<file path="src/rtl/add_seq_ctrl_if.sv">
// Requester-side bundle for add_seq_ctrl: start/done handshake, operands and result.
// The optional `sub` signal exists only when ADDSEQ_SUB_EN is defined.
interface add_seq_ctrl_if #(
    parameter int NWORDS = 4
);
    localparam int W = 8 * NWORDS;

    logic         start;
    logic [W-1:0] a;
    logic [W-1:0] b;
    logic         cin;
`ifdef ADDSEQ_SUB_EN
    logic         sub;
`endif
    logic         busy;
    logic         done;
    logic [W-1:0] sum;
    logic         cout;

`ifdef ADDSEQ_SUB_EN
    modport master (output start, a, b, cin, sub, input busy, done, sum, cout);
    modport slave  (input start, a, b, cin, sub, output busy, done, sum, cout);
`else
    modport master (output start, a, b, cin, input busy, done, sum, cout);
    modport slave  (input start, a, b, cin, output busy, done, sum, cout);
`endif
endinterface

</file>
<file path="src/rtl/add_seq_ctrl.sv">
// Byte-serial wide adder sequencer driving one shared 8-bit adder, LSB byte first.
// Define ADDSEQ_SUB_EN to add a subtract mode (sub input: a - b via ~b and carry-in 1).
module add_seq_ctrl #(
    parameter int NWORDS = 4
) (
    input  logic               clk,
    input  logic               rst,
    add_seq_ctrl_if.slave      req,
    output logic [7:0]         add_x,
    output logic [7:0]         add_y,
    output logic               add_cin,
    input  logic [7:0]         add_sum,
    input  logic               add_cout
);
    // state  | meaning
    // S_IDLE | waiting for start, adder inputs held at 0
    // S_RUN  | one byte per cycle through the shared adder
    // S_DONE | result valid, done pulses; start accepted back-to-back
    localparam int W     = 8 * NWORDS;
    localparam int IDX_W = (NWORDS > 1) ? $clog2(NWORDS) : 1;

    typedef enum logic [1:0] {
        S_IDLE = 2'd0,
        S_RUN  = 2'd1,
        S_DONE = 2'd2
    } state_t;

    state_t             state_q, state_d;
    logic [IDX_W-1:0]   idx_q, idx_d;
    logic [W-1:0]       a_q, a_d;
    logic [W-1:0]       b_q, b_d;
    logic               carry_q, carry_d;
    logic [W-1:0]       sum_q, sum_d;
    logic               cout_q, cout_d;
`ifdef ADDSEQ_SUB_EN
    logic               sub_q, sub_d;
`endif

    logic [IDX_W+2:0]   bit_base;
    logic               last_byte;

    assign bit_base  = {idx_q, 3'b000};
    assign last_byte = (idx_q == IDX_W'(NWORDS - 1));

    always_ff @(posedge clk) begin
        if (rst) begin
            state_q <= S_IDLE;
            idx_q   <= '0;
            a_q     <= '0;
            b_q     <= '0;
            carry_q <= 1'b0;
            sum_q   <= '0;
            cout_q  <= 1'b0;
`ifdef ADDSEQ_SUB_EN
            sub_q   <= 1'b0;
`endif
        end else begin
            state_q <= state_d;
            idx_q   <= idx_d;
            a_q     <= a_d;
            b_q     <= b_d;
            carry_q <= carry_d;
            sum_q   <= sum_d;
            cout_q  <= cout_d;
`ifdef ADDSEQ_SUB_EN
            sub_q   <= sub_d;
`endif
        end
    end

    always_comb begin
        state_d = state_q;
        idx_d   = idx_q;
        a_d     = a_q;
        b_d     = b_q;
        carry_d = carry_q;
        sum_d   = sum_q;
        cout_d  = cout_q;
`ifdef ADDSEQ_SUB_EN
        sub_d   = sub_q;
`endif
        add_x   = 8'h00;
        add_y   = 8'h00;
        add_cin = 1'b0;

        unique case (state_q)
            S_IDLE, S_DONE: begin
                if (req.start) begin
                    a_d     = req.a;
                    b_d     = req.b;
                    idx_d   = '0;
                    state_d = S_RUN;
`ifdef ADDSEQ_SUB_EN
                    sub_d   = req.sub;
                    carry_d = req.sub | req.cin;
`else
                    carry_d = req.cin;
`endif
                end else if (state_q == S_DONE) begin
                    state_d = S_IDLE;
                end
            end
            S_RUN: begin
                add_x   = a_q[bit_base +: 8];
`ifdef ADDSEQ_SUB_EN
                add_y   = sub_q ? ~b_q[bit_base +: 8] : b_q[bit_base +: 8];
`else
                add_y   = b_q[bit_base +: 8];
`endif
                add_cin = carry_q;
                sum_d[bit_base +: 8] = add_sum;
                carry_d = add_cout;
                if (last_byte) begin
                    cout_d  = add_cout;
                    state_d = S_DONE;
                end else begin
                    idx_d   = idx_q + IDX_W'(1);
                end
            end
            default: state_d = S_IDLE;
        endcase
    end

    assign req.busy = (state_q == S_RUN);
    assign req.done = (state_q == S_DONE);
    assign req.sum  = sum_q;
    assign req.cout = cout_q;
endmodule

</file>
<file path="src/flat_wrapper.sv">
// flat-port wrapper written by rule: the top's interface ports become plain ports
module add_seq_ctrl_flat 
#(
    parameter int NWORDS = 4
)
  (clk, rst, add_x, add_y, add_cin, add_sum, add_cout, req_start, req_a, req_b, req_cin, req_busy, req_done, req_sum, req_cout);
  add_seq_ctrl_if #(.NWORDS(NWORDS)) req_i ();
  input  logic clk;
  input  logic rst;
  output logic [7:0] add_x;
  output logic [7:0] add_y;
  output logic add_cin;
  input  logic [7:0] add_sum;
  input  logic add_cout;
  input wire logic [$bits(req_i.start)-1:0] req_start;
  input wire logic [$bits(req_i.a)-1:0] req_a;
  input wire logic [$bits(req_i.b)-1:0] req_b;
  input wire logic [$bits(req_i.cin)-1:0] req_cin;
  output wire logic [$bits(req_i.busy)-1:0] req_busy;
  output wire logic [$bits(req_i.done)-1:0] req_done;
  output wire logic [$bits(req_i.sum)-1:0] req_sum;
  output wire logic [$bits(req_i.cout)-1:0] req_cout;
  assign req_i.start = req_start;
  assign req_i.a = req_a;
  assign req_i.b = req_b;
  assign req_i.cin = req_cin;
  assign req_busy = req_i.busy;
  assign req_done = req_i.done;
  assign req_sum = req_i.sum;
  assign req_cout = req_i.cout;
  add_seq_ctrl #(.NWORDS(NWORDS)) u_core (.clk(clk), .rst(rst), .req(req_i), .add_x(add_x), .add_y(add_y), .add_cin(add_cin), .add_sum(add_sum), .add_cout(add_cout));
endmodule
</file>
<file path="config.mk">
export PLATFORM = asap7
export DESIGN_NAME = add_seq_ctrl_flat
export DESIGN_NICKNAME = d
export VERILOG_FILES = /design/src/rtl/add_seq_ctrl_if.sv /design/src/rtl/add_seq_ctrl.sv /design/src/flat_wrapper.sv
export SDC_FILE = /design/constraint.sdc
export NUM_CORES = 1
export LEC_CHECK = 0
export BUFFER_PORTS_ARGS = -buffer_cell BUFx4_ASAP7_75t_R
export CAP_MARGIN = 25
export CORE_MARGIN = 1.2
export CORE_UTILIZATION = 40
export CORNER = TC
export CTS_CLUSTER_SIZE = 30
export DETAILED_ROUTE_END_ITERATION = 6
export HOLD_SLACK_MARGIN = 5.0
export PLACE_DENSITY = 0.64
export SLEW_MARGIN = 10
export SYNTH_ARGS = -nofsm -noshare
export SYNTH_HDL_FRONTEND = slang
export SYNTH_SLANG_ARGS = --single-unit
</file>
<file path="constraint.sdc">
# times in ps, capacitances in fF
create_clock -name clk -period 230 [get_ports clk]
set_clock_uncertainty 15 [all_clocks]
set_input_delay 11.5 -clock clk [delete_from_list [all_inputs] [get_ports clk]]
set_output_delay 11.5 -clock clk [all_outputs]
set_load 3 [all_outputs]
</file>
==> results, run 1 <==
- The run finished, with violations left.
- The final reports fail on negative setup slack.
- Global routing consumed, over all layers together, 8.64% of the routing resources.
- TritonCTS built the clock tree.
- The area of the die is 237 µm².
- The total area inside the core boundary comes to 164 µm².
- The endpoint kind of the worst setup timing path is an output port.
- In this run the worst setup path begins at u_core.idx_q[0].
- The net count reported at finish is 986.
- The H-tree was split into 3 levels.
- The number of pins with negative max-slew slack in the final report is 0.
- In this run, synthesis produced a sequential element count of 102.
- For the pin with the worst max-slew slack, the measured transition is 87.9 ps.
- The logic depth of the worst path, buffers included is 6.
- The power density of the placed cells is 12,100 nW/µm².
- The kind of start point of the critical path is a flop.
- The sum of buffers and inverters on the critical path is 3.
- The aggregate routed wire length is 1900 µm.
- Summing all placed instances gives a cell area of 82.6 µm².
- The number of hold violations in the final report is 0.
- The max-cap violation count is 0.
- Clock tree synthesis inserted a total of 9 buffers.
- The later pin in the worst-skew pair is clocked with a latency of 67 ps.
- The worst setup path category is flop to output port.
- The post-route cell area is 111 µm².
- STA puts the critical path data required time at 204 ps.
- For this run, the slowest stage of the critical path takes 69 ps.
- The die outline height is 15.4 µm.
- A synthesized cell averages 0.130 µm².
- Synthesis handed over a netlist of 521 instances.
- The library cell with the largest summed area after synthesis is DFFHQNx1.
- The detailed-placement wirelength estimate is 1100 µm.
- Dividing the detail-routed wire length by the instance count gives 1.88 µm.
- Among all stages on the critical path, the largest delay is contributed by DFFHQNx2.
- The maximum number of pins on one net before global-route repair is 91.
- The starting density of the core is 41.2%.
- The clock sink count is 102.
- The number of global-route vias before repair was 5,695.
- The final sum of negative setup slack is -1989 ps.
- The number of library cell types mapped by synthesis is 21.
- The iteration count of the initial detailed-routing pass is 4.
- The critical register-to-register path startpoint is u_core.state_q[0].
- In this run the worst path has a maximum fanout of 7.
- The cell class contributing the biggest share of worst-path delay is buffers and inverters.
- The reg2reg setup slack is -18 ps.
- Subtracting the final worst setup slack from the clock period gives 306 ps.
- The net count after synthesis is 598.
- In this design, the critical path's most frequently occurring cell is BUFx6f.
- For this run, the top clock speed supported by timing is 3270 MHz.
- The class of the tightest hold or removal check is input port to flop.
- The top-level I/O count is 129.
- In the final layout, the share of cells above drive strength 1 is 66.3%.
- In this run the tool buffered the top-level ports with 128 buffer cells.
- The floorplan step set the die width to 15.4 µm.
- The area growth from synthesis to final layout is 63.8%.
- The global-route wire length before repair is 2710 µm.
- Setup repair after global routing could not meet its margin everywhere.
- The ratio of routed vias to standard cells is 6.24.
- Measured against its own limit, the worst slew margin works out to 72.5%.
- The clock edge transition at the registers on the reported setup and hold paths is 31 ps.
- The final count of negative-setup-slack endpoints is 117.
- For this run, the number of Yosys warnings is 1.
- OpenSTA, run right after detailed placement, puts the worst setup slack at -12.3 ps.
- The leakage power total is 115 nW.
- The root buffer selected by CTS is BUFx4.
- After synthesis, flip-flops and latches occupy 43.9% of the total area.
- The cell area that synthesis handed to floorplanning was 67.7 µm².
- The worst register-to-register path has a depth of 5.
- Counting along the longest clock path gives a buffer depth of 2.
- Across the VDD grid, the largest voltage drop is 4250 µV.
- The worst path uses 133% of the clock period.
- The number of remaining DRC errors is 0.
- The end point of the critical path is add_y[4].
- Across all setup checks in the final design, the least slack found is -76.3 ps.
- Traced cell by cell, the critical path runs through BUFx6f -> BUFx12f -> NAND2x1 -> OA211x2 -> OA21x2 -> BUFx6f.
- The global placement routability congestion is 0.528.
- The total via count in the routed design is 6,294.
- The site row count is 47.
- Yosys attributes the largest share of cell area to DFFHQNx1 (44%), OA211x2 (20%), NAND2x1 (16%).
- The share of the core filled with cells in the final layout is 67.5%.
- The share of Yosys cell area claimed by the top area cell type is 43.9%.
- The antenna diode count is 0.
- The iteration-0 DRC count of the detailed router is 121.
- The overflow left after global routing is 0.
- For the worst setup path, the data arrival time is 280 ps.
- The count of antenna-violating nets left after detailed routing is 0.
- The endpoint of the worst register-to-register path is u_core.req.sum[25].
==> flip-flops by register name, indices dropped and copies added, names as in the netlist <==
signal / flops
u_core.idx_q: 2
u_core.a_q: 32
u_core.req.sum: 32
u_core.state_q: 2
u_core.b_q: 32
u_core.carry_q: 1
u_core.req.cout: 1
==> worst min-delay path by stage <==
stage | start | endpoint | slack [ps] | cells after the start
after global routing | req_b[28] | u_core.b_q[28] | 11 | 5
final | req_b[11] | u_core.b_q[11] | 15 | 5
after detailed placement | rst | u_core.idx_q[0] | 30 | 2
after floorplan | add_sum[0] | u_core.req.sum[0] | 10 | 2
after CTS | req_a[26] | u_core.a_q[26] | -36 | 2
after global placement | rst | u_core.idx_q[0] | 30 | 2
==> metal layers <==
layer / wire length (µm) / up-vias / share of wire, % / global-route usage, %
M1: - / 2521 / - / -
M2: 718 / 3351 / 38 / 19.5
M3: 939 / 343 / 49 / 17.0
M4: 160 / 79 / 8.4 / 2.50
M5: 80 / 0 / 4.2 / 2.97
M6: 0 / 0 / 0 / 0
M7: 0 / - / 0 / 0
==> cell type report <==
type	instances	area (µm²)
clock buffers	13	2.07
clock inverters	3	0.525
fillers	764	53.5
inverters	71	3.21
multi-input cells	304	32.7
flip-flops and latches	102	29.8
well taps	94	2.74
repair buffers	420	39.9
repair inverters	1	0.0875
==> tightest hold or removal path: stages <==
cell,delay [ps]
BUFx2,15
BUFx2,17
BUFx4,24
BUFx2,18
OA211x2,30
==> metrics by stage <==
stage	instances	power, mW	hold WS (ps)
3_3_place_gp	723	0.854	30.2
5_1_grt	1008	1.38	11.3
3_5_place_dp	723	0.855	29.8
6_report	1008	1.35	14.9
2_1_floorplan	521	0.780	9.73
4_1_cts	915	1.29	-35.7
==> cells in the final DEF (no fill, tap or decap), types with 2 or more instances in the layout <==
master	Yosys	routed
OR2x6	0	2
DFFHQNx2	0	2
BUFx4	0	118
OAI21x1	16	16
AOI21x1	3	3
AO21x1	3	3
OR3x1	17	17
NAND2x1	124	98
BUFx3	6	19
BUFx24	0	2
INVx1	70	67
INVx3	0	3
OR4x1	2	2
OA211x2	114	114
BUFx6f	7	39
BUFx12f	1	14
INVx5	0	2
OA21x2	16	16
NAND2x2	0	26
BUFx2	29	235
DFFHQNx1	102	100
AND4x2	0	2
BUFx4f	1	4
BUFx10	0	2
==> where the power goes <==
part	switching, mW	internal (mW)
combinational	0.146	0.229
sequential	0.0309	0.565
clock	0.188	0.188
==> synthesized netlist by cell type, drive strengths merged <==
| library cell | instances |
|---|---|
| NAND2 | 124 |
| OR4 | 2 |
| OAI21 | 16 |
| NOR2 | 2 |
| AO221 | 1 |
| OR2 | 3 |
| AO21 | 3 |
| AOI21 | 3 |
| OA21 | 16 |
| AND4 | 2 |
| AND2 | 1 |
| OR3 | 17 |
| OA211 | 114 |
| BUF | 44 |
| DFFHQN | 102 |
| INV | 71 |
==> cells by family (layout without fill, tap and decap cells) <==
logic type | after synthesis | in the layout | share of synthesized area [%]
flip-flops | 102 | 102 | 43.9
AO/OA/AOI/OAI | 153 | 153 | 25.9
buffers and inverters | 115 | 508 | 10.6
AND/OR/NAND/NOR | 151 | 151 | 19.6
==> repair_timing <==
action                                 4_1_cts  5_1_grt
hold buffers                               153       82
cloned                                      10       10
setup buffers                               13        5
setup endpoints to repair                   72       92
pin swaps                                   27       16
endpoints found under the hold margin      102       66
gates resized for setup                     72       64
No activity file was read; power rests on OpenSTA's default activity.
==> run 2: changes to the inputs <==
--- a/config.mk
+++ b/config.mk
@@ -7,14 +7,14 @@
 export LEC_CHECK = 0
 export BUFFER_PORTS_ARGS = -buffer_cell BUFx4_ASAP7_75t_R
 export CAP_MARGIN = 25
-export CORE_MARGIN = 1.2
+export CORE_MARGIN = 0.5
 export CORE_UTILIZATION = 40
 export CORNER = TC
 export CTS_CLUSTER_SIZE = 30
 export DETAILED_ROUTE_END_ITERATION = 6
 export HOLD_SLACK_MARGIN = 5.0
 export PLACE_DENSITY = 0.64
-export SLEW_MARGIN = 10
+export SKIP_LAST_GASP = 1
 export SYNTH_ARGS = -nofsm -noshare
 export SYNTH_HDL_FRONTEND = slang
 export SYNTH_SLANG_ARGS = --single-unit
==> run 2 against run 1 <==
  * Critical endpoint is now add_x[2]
  * Die area down 17%
  * Sequential share of layout area up 0.36 points
  * Flip-flop and latch count unchanged
  * Largest power group unchanged
  * Register-to-register slack got worse by 18 ps
  * Critical path depth stayed put
  * Setup slack better by 4.0 ps
  * The flow still finishes with violations (negative setup slack)
  * Combinational power is 2% lower
  * Highest routed layer unchanged
  * Critical path type unchanged
==> results, run 2 (synthesis results as in run 1) <==
- The number of global-route vias before repair came to 5,610.
- The global routing usage on M4 is 2.67%.
- On the worst path, the slowest cell contributes a delay of 64 ps.
- For flop-to-flop paths, the worst setup slack is -36 ps.
- The area growth from synthesis to final layout is 61.6%.
- In this run, flip-flops and latches consume 48.0% of the power.
- Of the cells placed in the final design, the portion with a size suffix greater than 1 is 65.5%.
- The leakage power total is 113 nW.
- The internal portion of the total power is 0.898 mW.
- The highest-utilization routing layer at the global route stage is M2.
- The initialized floorplan defines 48 standard-cell rows.
- The switching share of total power is 27.6%.
- Detailed routing placed a total of 153 µm of wire on M4.
- The top-level I/O count is 129.
- Setup violations remaining at the end of the flow were counted as 120.
- The ratio of routed vias to standard cells is 6.23.
- Global routing consumed, on the M3 layer, 20.2% of the routing resources.
- The CTS tree is done.
- The antenna diode count is 0.
- Across all setup checks in the final design, the least slack found is -72.2 ps.
- Global routing consumed, over all layers together, 10.1% of the routing resources.
- The aggregate routed wire length is 1780 µm.
- Combinational cells account for 29.8% of the total power.
- The initial utilization of the core area, before any placement, comes to 40.3%.
- Wire segments on M3 add up to 896 µm in the final route.
- Global routing used 23.2% of the available M2 tracks.
- The critical path is of the flop to output port type.
- The number of hold violations in the final report is 0.
- The total via count in the routed design is 6,275.
- The max-cap violation count is 0.
- The worst endpoint data arrival time is 276 ps.
- Detailed placement finished with a half-perimeter wire length of 1020 µm.
- The tree built by TritonCTS fans out to 102 sinks.
- The library cell used most frequently in the layout, excluding fill and tap cells, is BUFx2.
- The worst pin sits at a relative slew slack of 80.0%.
- The overflow left after global routing is 0.
- Entering global routing, the biggest net connects 43 pins.
- The global placement routability congestion is 0.562.
- For the finished layout, the period the worst path requires is 302 ps.
- The filler cells instantiated in the layout total 773.
- The switching power summed over all nets is 0.342 mW.
- The cell class contributing the biggest share of worst-path delay is buffers and inverters.
- The count of nets left with antenna violations once routing finished came out at 0.
- The kind of start point of the critical path is a flop.
- For this run, design rule violations remaining after detail routing come to 0.
- The slowest stage of the critical path is the DFFHQNx2 cell.
- The die is 14.0 µm wide.
- The class of the tightest hold or removal check is input port to flop.
- In this run the clock root is driven by a BUFx4.
- The die covers 196 µm².
- The transition time of the tightest slew-check pin is 63.8 ps.
- For this block, wires on M2 add up to 675 µm.
- After layout, the worst path uses 131% of the clock period.
- For this design the ratio of total power to cell area is 11,300 nW/µm².
- The setup slack at placement is -10.7 ps.
- Port buffering added 128 buffers.
- For the worst setup path, the data required time is 204 ps.
- The die outline height is 14.0 µm.
- The cell that appears most often on the critical path is BUFx6f.
- The number of pins with negative max-slew slack in the final report came to 0.
- The final sum of negative setup slack is -2958 ps.
- Derived from the worst setup path, the maximum achievable clock frequency is 3310 MHz.
- Dividing the detail-routed wire length by the instance count gives 1.77 µm.
- The relative contribution of the clock network to total power is 22.2%.
- The run finished, with violations left.
- The net count reported at finish is 984.
- Across the VDD grid, the largest voltage drop is 4290 µV.
- The worst hold slack across all endpoints is 8.73 ps.
- The top cell types in the final layout, fill and taps aside, are BUFx2 (233), BUFx4 (118), OA211x2 (114).
- Setup repair after global routing could not meet its margin everywhere.
- TritonCTS created 9 clock buffers.
- The sum of buffers and inverters on the critical path is 3.
- For this run, the detailed router's first-pass iteration total came to 4.
- The floorplan step defined a core boundary enclosing 168 µm².
- The final reports fail on negative setup slack.
- Traced cell by cell, the critical path runs through BUFx6f -> BUFx12f -> NAND2x1 -> OA211x2 -> OA21x2 -> BUFx6f.
- CTS built an H-tree with a depth of 3.
- The clock latency at the later pin of the worst-skew pair is 65 ps.
- The first global-routing pass estimated 2550 µm of wire.
- The first routing iteration left 146 violations.
- The endpoint kind of the worst setup timing path is an output port.
- The peak fanout along the critical path is 8.
- The longest clock path from root to sink contains 2 buffers.
- Clock-pin slew was measured on the worst setup and hold paths at 27 ps.
- Summing internal, switching and leakage power gives 1.24 mW.
-- run 2: cell types whose count changed in the layout (fill, tap and decap cells not counted), moves of 2 or more --
cell and change:
BUFx6f +3, INVx2 +2, NAND2x1 +6, BUFx4f +4, BUFx2 -2, NAND2x2 -6
BUFx24 -2, INVx5 -2, BUFx3 -5
-- run 2: through the flow --
step / instance area [µm²] / utilization (%) / instances
final: 109 / 65.2 / 1007
after global routing: 109 / 65.2 / 1007
after CTS: 99.6 / 59.3 / 910
after detailed placement: 82.6 / 49.2 / 726
after global placement: 82.6 / 49.2 / 726
after floorplan: 67.7 / - / 521
-- run 2: final cells by class --
type	instances	area [µm²]	share of cell area, %
Inverter	71	3.18	2.90
Sequential cell	102	29.8	27.2
Clock buffer	12	1.31	1.20
Multi-Input combinational cell	304	32.2	29.4
Tap cell	96	2.80	2.56
Timing Repair inverter	1	0.0875	0.0799
Timing Repair Buffer	418	39.9	36.4
Clock inverter	3	0.219	0.200
-- run 2: repair_timing --
action                                 in CTS  in global routing
endpoints found under the hold margin     102                 72
setup endpoints to repair                  32                119
hold buffers                              152                 80
pin swaps                                  11                 19
setup buffers                               9                  4
gates cloned                                9                 14
gates resized for setup                    82                 57
-- run 2: final timing paths --
check / depth (start not counted) / startpoint / endpoint
worst max-delay path: 6 / u_core.idx_q[0] / add_x[2]
worst min-delay path: 4 / req_cin / u_core.carry_q
worst max register to register: 6 / u_core.state_q[0] / u_core.req.sum[31]
worst min register to register: 2 / u_core.req.sum[19] / u_core.req.sum[19]
-- run 2: routing by layer --
layer | part of all wire, % | vias up
M4 | 8.6 | 79
M5 | 3.0 | 0
M3 | 50 | 376
M2 | 38 | 3304
M6 | 0 | 0
M1 | - | 2516
M7 | 0 | -
-- run 2: worst min-delay path, cell delays in order --
cell	delay, ps
BUFx4	20
OR2x2	18
AO21x1	16
OA211x2	22
-- run 2: power groups by stage --
stage | Sequential, mW | Clock, mW | Combinational, mW
6_report | 0.595 | 0.275 | 0.369
5_1_grt | 0.597 | 0.293 | 0.383
4_1_cts | 0.593 | 0.281 | 0.316
3_5_place_dp | 0.615 | 0 | 0.238
3_3_place_gp | 0.615 | 0 | 0.237
2_1_floorplan | 0.611 | 0 | 0.169
==> run 3: changes to the inputs <==
--- a/config.mk
+++ b/config.mk
@@ -7,13 +7,15 @@
 export LEC_CHECK = 0
 export BUFFER_PORTS_ARGS = -buffer_cell BUFx4_ASAP7_75t_R
 export CAP_MARGIN = 25
+export CELL_PAD_IN_SITES_DETAIL_PLACEMENT = 1
+export CELL_PAD_IN_SITES_GLOBAL_PLACEMENT = 1
 export CORE_MARGIN = 0.5
-export CORE_UTILIZATION = 40
+export CORE_UTILIZATION = 30
 export CORNER = TC
 export CTS_CLUSTER_SIZE = 30
 export DETAILED_ROUTE_END_ITERATION = 6
 export HOLD_SLACK_MARGIN = 5.0
-export PLACE_DENSITY = 0.64
+export PLACE_DENSITY = 0.62
 export SKIP_LAST_GASP = 1
 export SYNTH_ARGS = -nofsm -noshare
 export SYNTH_HDL_FRONTEND = slang
==> constraint.sdc (replaced) <==
# times in ps, capacitances in fF
create_clock -name clk -period 270 [get_ports clk]
set_clock_uncertainty 15 [all_clocks]
set_input_delay 13.5 -clock clk [delete_from_list [all_inputs] [get_ports clk]]
set_output_delay 13.5 -clock clk [all_outputs]
set_load 3 [all_outputs]
==> run 3 against run 2 <==
  * The flow still finishes with violations (negative setup slack)
  * Cell count shrank 1.5%
  * Critical endpoint is now add_y[1]
  * Combinational power decreased by 22%
  * Highest routed layer unchanged
  * Utilization is 18 points lower
==> results, run 3 (synthesis results as in run 1) <==
- The run finished, with violations left.
- The checks that failed: negative setup slack.
- The area inside the core boundary is 222 µm².
- Buffers placed on the I/O ports in this run total 128.
- The final setup slack of the worst path is -35.9 ps.
- The maximum number of pins on one net before global-route repair is 54.
- The share of final-layout standard cells stronger than drive strength 1 is 62.2%.
- The tool flagged a number of max-cap violations equal to 0.
- Summed over all nets, the half-perimeter wirelength after detailed placement is 1130 µm.
- The shortest period the worst path allows is 306 ps.
- Among the stages of the critical path, the cell type that occurs most often is BUFx6f.
- Before antenna repair, the detailed router went through 3 iterations.
- The cell with the largest stage delay on the worst path is DFFHQNx2.
- In this run the worst path has a maximum fanout of 8.
- The area of the die is 257 µm².
- Before CTS, the worst setup slack after placement is 21.1 ps.
- After global routing the overflow that remains totals 0.
- The floorplan step set the die width to 16.0 µm.
- The number of buffers created by CTS is 9.
- The total via count in the routed design is 6,101.
- The post-route clock period utilization is 113%.
- The aggregate routed wire length is 1920 µm.
- The worst endpoint data arrival time is 277 ps.
- The most common library cell in the layout ignoring fill and taps is BUFx2.
- The antenna diode count is 0.
- The leakage power total is 104 nW.
- The number of remaining DRC errors is 0.
- The later pin in the worst-skew pair is clocked with a latency of 66 ps.
- The clock drives 102 sinks.
- The global placement routability congestion is 0.531.
- The count of antenna-violating nets left after detailed routing is 0.
- The deepest clock path buffer count is 2.
- VDD sags by at most 3050 µV.
- For the worst setup path, the data required time is 242 ps.
- The site row count is 55.
- The worst hold path belongs to the class input port to flop.
- The global-route wire length before repair is 2810 µm.
- Across all hold checks on the routed design, the worst slack comes to 10.0 ps.
- The critical path's largest stage delay is 69 ps.
- The number of hold violations in the final report came to 0.
- The net count reported at finish is 954.
- The all-layer global routing usage is 8.37%.
- Setup violations remaining at the end of the flow were counted as 16.
- Traced cell by cell, the critical path runs through BUFx6f -> BUFx12f -> NAND2x1 -> OA211x2 -> OA21x2 -> BUFx6f.
- Setup repair after global routing could not meet its margin everywhere.
- The number of pins with negative max-slew slack in the final report was 0.
- The endpoint kind of the worst setup timing path is an output port.
- The iteration-0 DRC count of the detailed router is 112.
- The top-level I/O count is 129.
- The area growth from synthesis to final layout is 54.0%.
- TritonCTS built the clock tree.
- The worst setup path is launched from a flop.
- CTS placed an instance of BUFx4 at the clock tree root.
- Clock-pin slew was measured on the worst setup and hold paths at 30 ps.
- Measured against its own limit, the worst slew margin works out to 62.9%.
- The maximum clock frequency is 3270 MHz.
- The worst setup path category is flop to output port.
- The die outline height is 16.0 µm.
- Dividing total power by cell area gives a power density of 10,500 nW/µm².
- The transition time of the tightest slew-check pin is 119 ps.
- After detailed routing, the average wire length per cell comes to 1.94 µm.
- The initial utilization of the core area, before any placement, comes to 30.5%.
- The ratio of routed vias to standard cells is 6.15.
- The H-tree generated during clock tree synthesis spans 3 levels.
- The number of global-route vias before repair was 5,781.
- In the layout the commonest cells are BUFx2 (232), BUFx4 (122), NAND2x1 (119).
[run 3: area by class of cell]
type                    instances  area [µm²]
clock buffers                  13        2.03
inverters                      71        3.16
repair inverters                1      0.0729
repair buffers                388        34.7
well taps                     110        3.21
fillers                      1487         118
multi-input cells             304        31.1
flip-flops and latches        102        29.8
clock inverters                 3       0.219
[run 3: power by group]
part	switching, mW	internal (mW)	total [mW]
logic	0.116	0.171	0.286
clock network	0.154	0.152	0.306
registers	0.0240	0.481	0.505
[run 3: worst paths after layout]
path | start | end | slack, ps | cells past startpoint
worst max-delay path | u_core.idx_q[0] | add_y[1] | -36 | 6
worst min-delay path | rst | u_core.idx_q[0] | 10 | 4
worst max register to register | u_core.state_q[0] | u_core.a_q[4] | 2 | 7
worst min register to register | u_core.req.sum[2] | u_core.req.sum[2] | 48 | 2
[run 3: worst max-delay path: cells and delay by family, from the launching register on]
kind	cells	cell delay, ps
DFF	1	69
buffers and inverters	3	64
AOI/OAI and AO/OA	2	64
and+or+nand+nor	1	10
[run 3: repair_timing]
item | in CTS | in global routing
setup endpoints to repair | 18 | 38
hold buffers | 152 | 80
resized for setup | 54 | 9
cloned | 5 | 1
hold endpoints to repair | 102 | 60
setup buffers | 5 | 2
pin swaps | 18 | 6
[run 3: per-layer routing]
layer  routed length [µm]  share of wire (%)  GRT usage [%]  vias to the layer above
M1                      -                  -              -                     2457
M2                    777                 40           19.5                     3278
M3                    968                 50           16.9                      299
M4                    130                6.8           2.09                       67
M5                     47                2.4           2.15                        0
M6                      0                  0              0                        0
M7                      0                  0              0                        -
[run 3: per-stage QoR]
stage | utilization (%) | setup TNS (ps) | std cells | instance area, µm² | power (mW)
5_1_grt | 46.9 | -689 | 992 | 104 | 1.13
2_1_floorplan | - | 0 | 521 | 67.7 | 0.664
3_3_place_gp | 36.8 | 0 | 731 | 81.9 | 0.723
6_report | 46.9 | -529 | 992 | 104 | 1.10
3_5_place_dp | 36.8 | 0 | 731 | 81.9 | 0.724
4_1_cts | 44.0 | -529 | 909 | 97.8 | 1.08
